### src/rtl/inst_fetch_if.sv
// inst_fetch_if: bundles the fetch stage's bus signals.
//   imem_addr      fetch -> imem   byte address (equals pc)
//   imem_data      imem  -> fetch  instruction word for imem_addr, same cycle
//   stall          hazard unit     hold pc and IF/ID
//   redirect_valid branch unit     load redirect_pc, flush IF/ID
//   redirect_pc    branch unit     target address
//   if_valid/if_pc/if_pc_plus4/if_instr   IF/ID register outputs to decode
//   if_misalign    only when FETCH_MISALIGN_EN is defined
// Modports: master = fetch stage, slave = its environment (imem, hazard, decode).
interface inst_fetch_if;
    logic [31:0] imem_addr;
    logic [31:0] imem_data;
    logic        stall;
    logic        redirect_valid;
    logic [31:0] redirect_pc;
    logic        if_valid;
    logic [31:0] if_pc;
    logic [31:0] if_pc_plus4;
    logic [31:0] if_instr;
`ifdef FETCH_MISALIGN_EN
    logic        if_misalign;
`endif

    modport master (
        output imem_addr,
        input  imem_data,
        input  stall,
        input  redirect_valid,
        input  redirect_pc,
        output if_valid,
        output if_pc,
        output if_pc_plus4,
        output if_instr
`ifdef FETCH_MISALIGN_EN
        ,
        output if_misalign
`endif
    );

    modport slave (
        input  imem_addr,
        output imem_data,
        output stall,
        output redirect_valid,
        output redirect_pc,
        input  if_valid,
        input  if_pc,
        input  if_pc_plus4,
        input  if_instr
`ifdef FETCH_MISALIGN_EN
        ,
        input  if_misalign
`endif
    );
endinterface

### src/rtl/inst_fetch.sv
// inst_fetch: RV32I instruction fetch stage.
// Holds the pc, presents it combinationally to a same-cycle instruction
// memory, and registers {pc, pc+4, instruction} into the IF/ID register.
// Priority at each rising edge: rst > redirect_valid > stall > normal fetch.
// Ports:
//   clk   core clock, all state on the rising edge
//   rst   synchronous reset, active-high
//   bus   inst_fetch_if.master (imem, hazard, redirect and IF/ID signals)
// Parameters:
//   RESET_PC   pc value loaded on reset
//   NOP_INSTR  bubble written into IF/ID on reset and flush
// Optional feature (macro FETCH_MISALIGN_EN): a redirect to a non-word-aligned
// target is aligned down, and the next IF/ID capture is a bubble-like slot
// with if_valid=1 and if_misalign=1 so decode can raise the exception.
module inst_fetch #(
    parameter logic [31:0] RESET_PC  = 32'h0000_0000,
    parameter logic [31:0] NOP_INSTR = 32'h0000_0013
) (
    input  logic         clk,
    input  logic         rst,
    inst_fetch_if.master bus
);

    logic [31:0] pc;
    logic [31:0] pc_next_seq;
    logic        if_valid_q;
    logic [31:0] if_pc_q;
    logic [31:0] if_pc_plus4_q;
    logic [31:0] if_instr_q;

    // Wraps modulo 2^32 on purpose.
    assign pc_next_seq = pc + 32'd4;

    assign bus.imem_addr   = pc;
    assign bus.if_valid    = if_valid_q;
    assign bus.if_pc       = if_pc_q;
    assign bus.if_pc_plus4 = if_pc_plus4_q;
    assign bus.if_instr    = if_instr_q;

`ifdef FETCH_MISALIGN_EN
    logic misalign_pend;
    logic if_misalign_q;

    assign bus.if_misalign = if_misalign_q;

    always_ff @(posedge clk) begin
        if (rst) begin
            pc            <= RESET_PC;
            if_valid_q    <= 1'b0;
            if_pc_q       <= 32'd0;
            if_pc_plus4_q <= 32'd4;
            if_instr_q    <= NOP_INSTR;
            misalign_pend <= 1'b0;
            if_misalign_q <= 1'b0;
        end else if (bus.redirect_valid) begin
            // Target is aligned down; the pending flag remembers the fault
            // until the slot for the target is captured.
            pc            <= {bus.redirect_pc[31:2], 2'b00};
            misalign_pend <= (bus.redirect_pc[1:0] != 2'b00);
            if_valid_q    <= 1'b0;
            if_pc_q       <= 32'd0;
            if_pc_plus4_q <= 32'd0;
            if_instr_q    <= NOP_INSTR;
            if_misalign_q <= 1'b0;
        end else if (!bus.stall) begin
            pc            <= pc_next_seq;
            if_valid_q    <= 1'b1;
            if_pc_q       <= pc;
            if_pc_plus4_q <= pc_next_seq;
            if (misalign_pend) begin
                // Fetched word is not executed; decode sees the fault slot.
                if_instr_q    <= NOP_INSTR;
                if_misalign_q <= 1'b1;
                misalign_pend <= 1'b0;
            end else begin
                if_instr_q    <= bus.imem_data;
                if_misalign_q <= 1'b0;
            end
        end
    end
`else
    always_ff @(posedge clk) begin
        if (rst) begin
            pc            <= RESET_PC;
            if_valid_q    <= 1'b0;
            if_pc_q       <= 32'd0;
            if_pc_plus4_q <= 32'd4;
            if_instr_q    <= NOP_INSTR;
        end else if (bus.redirect_valid) begin
            // Low address bits are kept; instruction memory ignores them.
            pc            <= bus.redirect_pc;
            if_valid_q    <= 1'b0;
            if_pc_q       <= 32'd0;
            if_pc_plus4_q <= 32'd0;
            if_instr_q    <= NOP_INSTR;
        end else if (!bus.stall) begin
            pc            <= pc_next_seq;
            if_valid_q    <= 1'b1;
            if_pc_q       <= pc;
            if_pc_plus4_q <= pc_next_seq;
            if_instr_q    <= bus.imem_data;
        end
    end
`endif

endmodule

### src/flat_wrapper.sv
// flat-port wrapper written by rule: the top's interface ports become plain ports
module inst_fetch_flat 
#(
    parameter logic [31:0] RESET_PC  = 32'h0000_0000,
    parameter logic [31:0] NOP_INSTR = 32'h0000_0013
)
  (clk, rst, bus_imem_addr, bus_imem_data, bus_stall, bus_redirect_valid, bus_redirect_pc, bus_if_valid, bus_if_pc, bus_if_pc_plus4, bus_if_instr);
  inst_fetch_if bus_i ();
  input  logic clk;
  input  logic rst;
  output wire logic [$bits(bus_i.imem_addr)-1:0] bus_imem_addr;
  input wire logic [$bits(bus_i.imem_data)-1:0] bus_imem_data;
  input wire logic [$bits(bus_i.stall)-1:0] bus_stall;
  input wire logic [$bits(bus_i.redirect_valid)-1:0] bus_redirect_valid;
  input wire logic [$bits(bus_i.redirect_pc)-1:0] bus_redirect_pc;
  output wire logic [$bits(bus_i.if_valid)-1:0] bus_if_valid;
  output wire logic [$bits(bus_i.if_pc)-1:0] bus_if_pc;
  output wire logic [$bits(bus_i.if_pc_plus4)-1:0] bus_if_pc_plus4;
  output wire logic [$bits(bus_i.if_instr)-1:0] bus_if_instr;
  assign bus_imem_addr = bus_i.imem_addr;
  assign bus_i.imem_data = bus_imem_data;
  assign bus_i.stall = bus_stall;
  assign bus_i.redirect_valid = bus_redirect_valid;
  assign bus_i.redirect_pc = bus_redirect_pc;
  assign bus_if_valid = bus_i.if_valid;
  assign bus_if_pc = bus_i.if_pc;
  assign bus_if_pc_plus4 = bus_i.if_pc_plus4;
  assign bus_if_instr = bus_i.if_instr;
  inst_fetch #(.RESET_PC(RESET_PC), .NOP_INSTR(NOP_INSTR)) u_core (.clk(clk), .rst(rst), .bus(bus_i));
endmodule
### config.mk
export PLATFORM = ihp-sg13g2
export DESIGN_NAME = inst_fetch_flat
export DESIGN_NICKNAME = d
export VERILOG_FILES = /design/src/rtl/inst_fetch_if.sv /design/src/rtl/inst_fetch.sv /design/src/flat_wrapper.sv
export SDC_FILE = /design/constraint.sdc
export NUM_CORES = 1
export LEC_CHECK = 0
export ABC_AREA = 1
export CORE_UTILIZATION = 60
export CTS_BUF_LIST = sg13g2_buf_16
export CTS_CLUSTER_DIAMETER = 100
export DETAILED_ROUTE_END_ITERATION = 16
export DONT_BUFFER_PORTS = 1
export HOLD_SLACK_MARGIN = 0.02
export PLACE_DENSITY_LB_ADDON = 0.05
export SLEW_MARGIN = 20
export SYNTH_ARGS = -nofsm -noshare
export SYNTH_HDL_FRONTEND = slang
export SYNTH_SLANG_ARGS = --single-unit
### constraint.sdc
create_clock -name clk -period 2.5 [get_ports clk]
set_clock_uncertainty 0.05 [all_clocks]
set_input_delay 0.25 -clock clk [delete_from_list [all_inputs] [get_ports clk]]
set_output_delay 0.25 -clock clk [all_outputs]
set_load 0.1 [all_outputs]
==> impl_results.md <==
* Run status: finished, violations left
* Failing checks: fanout limit
* Clock tree from TritonCTS: built
* Cell area power density at 505.0 nW/µm²
* Detailed Place HPWL at 17.50 mm
* Die extent in x at 166.5 µm
* CTS max path bufs at 3
* Vias per Instance at 5.674
* Final Non-Filler Cells at 897
* Number of iterations in the first detailed-routing pass at 4
* Cells along the critical path: nand2_2, nor3_2, nand4_1, nor3_2, nand4_1, buf_2, nor3_2, nand4_1, buf_2, nor3_2, nand4_1, buf_2, nor3_2, buf_8, nand3_1, nand2_1, nand3_1, nand2_1
* Startpoint of the worst setup timing path: u_core.bus.imem_addr[2]$_SDFFE_PP0P_
* #FFs+latches synth at 127
* Critical Path Max Stage Delay at 0.23 ns
* Sequential cell area at 6227 µm²
* Startpoint of the lowest-slack register-to-register path: u_core.bus.imem_addr[2]$_SDFFE_PP0P_
* Area of the die at 27710 µm²
* Total wire length at 25.45 mm
* Post-synthesis cell count at 662
* Min cycle time layout at 2.490 ns
* Maximum VDD drop at 0.004242 V
* Number of antenna violations at the first check in global routing at 0
* Static Leak at 0.2938 µW
* Inserted Clock Buffers at 49
* Maximum clock frequency at 401.6 MHz
* Switching part of the total at 19.33%
* Slew @ Worst Pin at 0.8432 ns
* Final slew viol count at 0
* Biggest area contributors in the synthesized netlist: sg13g2_dfrbpq_1 (60%), sg13g2_o21ai_1 (8.0%), sg13g2_nand2_1 (7.7%), sg13g2_inv_1 (7.6%), sg13g2_a21oi_1 (4.5%)
* Hold Crit Class: in -> reg
* Critical path capture point type: flip-flop
* Setup crit end: u_core.bus.imem_addr[29]$_SDFFE_PP0P_
* Most frequent CP cell: sg13g2_nor3_2
* DIE HEIGHT at 166.5 µm
* Startpoint type of the worst setup path: flip-flop
* Row count at 34
* Clock transition at the registers of the reported paths at 0.02 ns
* Proportion of synthesized chip area in sequential cells at 60.01%
* Global routing usage summed across all routing layers at 12.29%
* Standard cell with the maximum stage delay on the critical path: sg13g2_nand4_1
* Fin worst setup slack at 0.009932 ns
* Final routed wire length divided by cell count at 28.38 µm
* CP Buf/Inv Count at 4
* Antenna diode count at 0
* Core outline area at 16840 µm²
* Syn_area_per_cell at 15.66 µm²
* Area delta synth->final at 36.05%
* Via count at 5090
* Via count of the first global-routing pass at 5074
* Clock tree root driver cell: sg13g2_buf_16
* Global-route wire length before repair at 38.17 mm
* Pins over their fanout limit at 1
* DRC marker count from the first detailed-route iteration at 344
* Maximum number of pins on one net before global-route repair at 35
* Period Utilization, post-route at 99.60%
* Sinks on the clock net at 127
* Maximum level of the CTS H-tree at 5
* # fillers at 599
* Sum of overflow across all layers after global routing at 0
* Relative max-transition margin at 66.37%
* Commonest non-fill, non-tap cell in the layout: sg13g2_inv_1
* Final Hold Vio Count at 0
* Tap cell instance count at 0
* Reg2reg setup slack at 0.01 ns
* Cell internal power dissipation at 5747 µW
* Net Sw Power at 1377 µW
* Largest area contributor in the synthesized netlist: sg13g2_dfrbpq_1
* Count of input and output buffers at 0
* Worst Path Max Fanout at 6
* Yosys warning total at 1
* Setup repair after global routing missed its margin: true
* Power share of the combinational group at 3.9%
* Clock latency of the later-clocked register in the worst-skew pair at 0.28 ns
* Cell variety after synth at 16
* Number of primary I/O pins at 197
* Post-route DRC at 0
* Worst reg2reg path endpoint: u_core.bus.imem_addr[29]$_SDFFE_PP0P_
* Part of the total power dissipated in sequential elements at 43.4%
* RD Place Congestion at 0.5580
* Total instance count after detailed placement at 810
* Final TNS setup at 0 ns
* Utilization after layout at 83.76%
* Relative contribution of the clock network to total power at 52.8%
* Worst setup timing slack at the placement stage at -0.03333 ns
* Required time worst endpoint at 2.61 ns
* WS Path Type: reg -> reg
* Instance count on the critical path at 18
* Starting Density at 61.57%
* Cell depth of the worst flop-to-flop path at 18
* Nets at 964
* Final Setup Violations at 0
* Synthesized cell area at 10370 µm²
* Crit path arrival time at 2.60 ns
* Commonest cells after routing, fill and taps aside: sg13g2_inv_1 (146), sg13g2_tiehi (127), sg13g2_dfrbpq_1 (124)
* Number of violations of the max-capacitance limit at 0
* Fraction of final layout cells sized beyond drive strength 1 at 7.804%
* Cell family with most CP delay: simple AND/OR/NAND/NOR gates
* Fraction of post-synthesis cell area in the top cell type by area at 60.01%
* Multi-input gate area in the final layout at 3063 µm²
* Remaining number of nets flagged by the antenna check after routing at 0
==> per-stage QoR <==
stage	instance area (µm²)	hold slack, ns	total power (µW)
floorplan	11290	0.2323	3288
global placement	11440	0.2590	3342
detailed placement	11440	0.2682	3350
CTS	13970	0.02239	7122
global route	14110	0.02234	7274
finish	14110	0.03667	7125
==> synthesized netlist by cell type <==
master / count
sg13g2_nand2b_1: 2
sg13g2_tiehi: 1
sg13g2_nand2_1: 110
sg13g2_nor2_1: 15
sg13g2_inv_2: 1
sg13g2_buf_1: 39
sg13g2_nor3_2: 5
sg13g2_nand3_1: 32
sg13g2_nand4_1: 6
sg13g2_buf_4: 1
sg13g2_nand2_2: 3
sg13g2_dfrbpq_1: 127
sg13g2_a21oi_1: 52
sg13g2_a22oi_1: 33
sg13g2_o21ai_1: 91
sg13g2_inv_1: 144
==> worst min-delay path by stage <==
stage                                               from                                   end  slack, ns  depth (start not counted)
global placement                                     rst  u_core.bus.imem_addr[2]$_SDFFE_PP0P_       0.26                          1
CTS                                    bus_imem_data[12]  u_core.bus.if_instr[12]$_SDFFE_PP0N_       0.02                          2
finish                                  bus_imem_data[2]   u_core.bus.if_instr[2]$_SDFFE_PP0N_       0.04                          2
global route                            bus_imem_data[2]   u_core.bus.if_instr[2]$_SDFFE_PP0N_       0.02                          2
floorplan           u_core.bus.imem_addr[0]$_SDFFE_PP0P_  u_core.bus.imem_addr[0]$_SDFFE_PP0P_       0.23                          2
detailed placement                                   rst  u_core.bus.imem_addr[2]$_SDFFE_PP0P_       0.27                          1
==> worst reg2reg max path, stage by stage, from the launching register on <==
cell and delay (ns):
sg13g2_dfrbpq_2 0.18, sg13g2_nand2_2 0.08, sg13g2_nor3_2 0.13, sg13g2_nand4_1 0.23, sg13g2_nor3_2 0.17, sg13g2_nand4_1 0.13, sg13g2_buf_2 0.12, sg13g2_nor3_2 0.12
sg13g2_nand4_1 0.12, sg13g2_buf_2 0.11, sg13g2_nor3_2 0.12, sg13g2_nand4_1 0.13, sg13g2_buf_2 0.13, sg13g2_nor3_2 0.09, sg13g2_buf_8 0.11, sg13g2_nand3_1 0.12
sg13g2_nand2_1 0.08, sg13g2_nand3_1 0.11, sg13g2_nand2_1 0.05
==> what timing repair did <==
item / 4_1_cts / 5_1_grt
cloned: 0 / 0
pin swaps: 2 / 14
hold buffers: 15 / 0
setup endpoints to repair: 10 / 14
resized for setup: 0 / 4
hold endpoints to repair: 18 / 0
setup buffers: 3 / 17
==> sequential cells by signal (all words and copies together) (netlist names) <==
| register | count |
|---|---|
| u_core.bus.if_pc | 30 |
| u_core.bus.if_valid | 1 |
| u_core.bus.imem_addr | 32 |
| u_core.bus.if_pc_plus4 | 32 |
| u_core.bus.if_instr | 32 |
==> per-layer routing <==
| metal | vias to the layer above | routed length, µm | global-route usage, % | part of all wire, % |
|---|---|---|---|---|
| Metal1 | 2557 | - | - | - |
| Metal5 | - | 18 | 0 | 0.071 |
| Metal4 | 4 | 1193 | 0.3765 | 4.7 |
| Metal3 | 178 | 10440 | 17.74 | 41 |
| Metal2 | 2351 | 13800 | 32.95 | 54 |
==> kinds of logic (layout without fill, tap and decap cells) <==
kind of cell           Yosys count  in the layout  share of synthesized area (%)
AOI/OAI and AO/OA              176            176                          15.97
buffers and inverters          185            294                          10.50
DFF                            127            127                          60.01
other                            1            127                        0.07000
and+or+nand+nor                173            173                          13.46
==> cell type report <==
cell class | count | share of cell area (%)
clock buffers | 49 | 15.76
tie cells | 127 | 6.534
flip-flops and latches | 127 | 44.14
repair buffers | 97 | 6.122
multi-input cells | 349 | 21.71
inverters | 145 | 5.621
clock inverters | 3 | 0.1158
==> power groups by stage <==
| stage | sequential [µW] | combinational (µW) | clock (µW) |
|---|---|---|---|
| 2_1_floorplan | 3140 | 144 | 0 |
| 3_3_place_gp | 3110 | 236 | 0 |
| 3_5_place_dp | 3110 | 242 | 0 |
| 4_1_cts | 3090 | 263 | 3770 |
| 5_1_grt | 3100 | 303 | 3870 |
| 6_report | 3090 | 275 | 3760 |
Note: power is estimated with default switching activity, not from simulation.
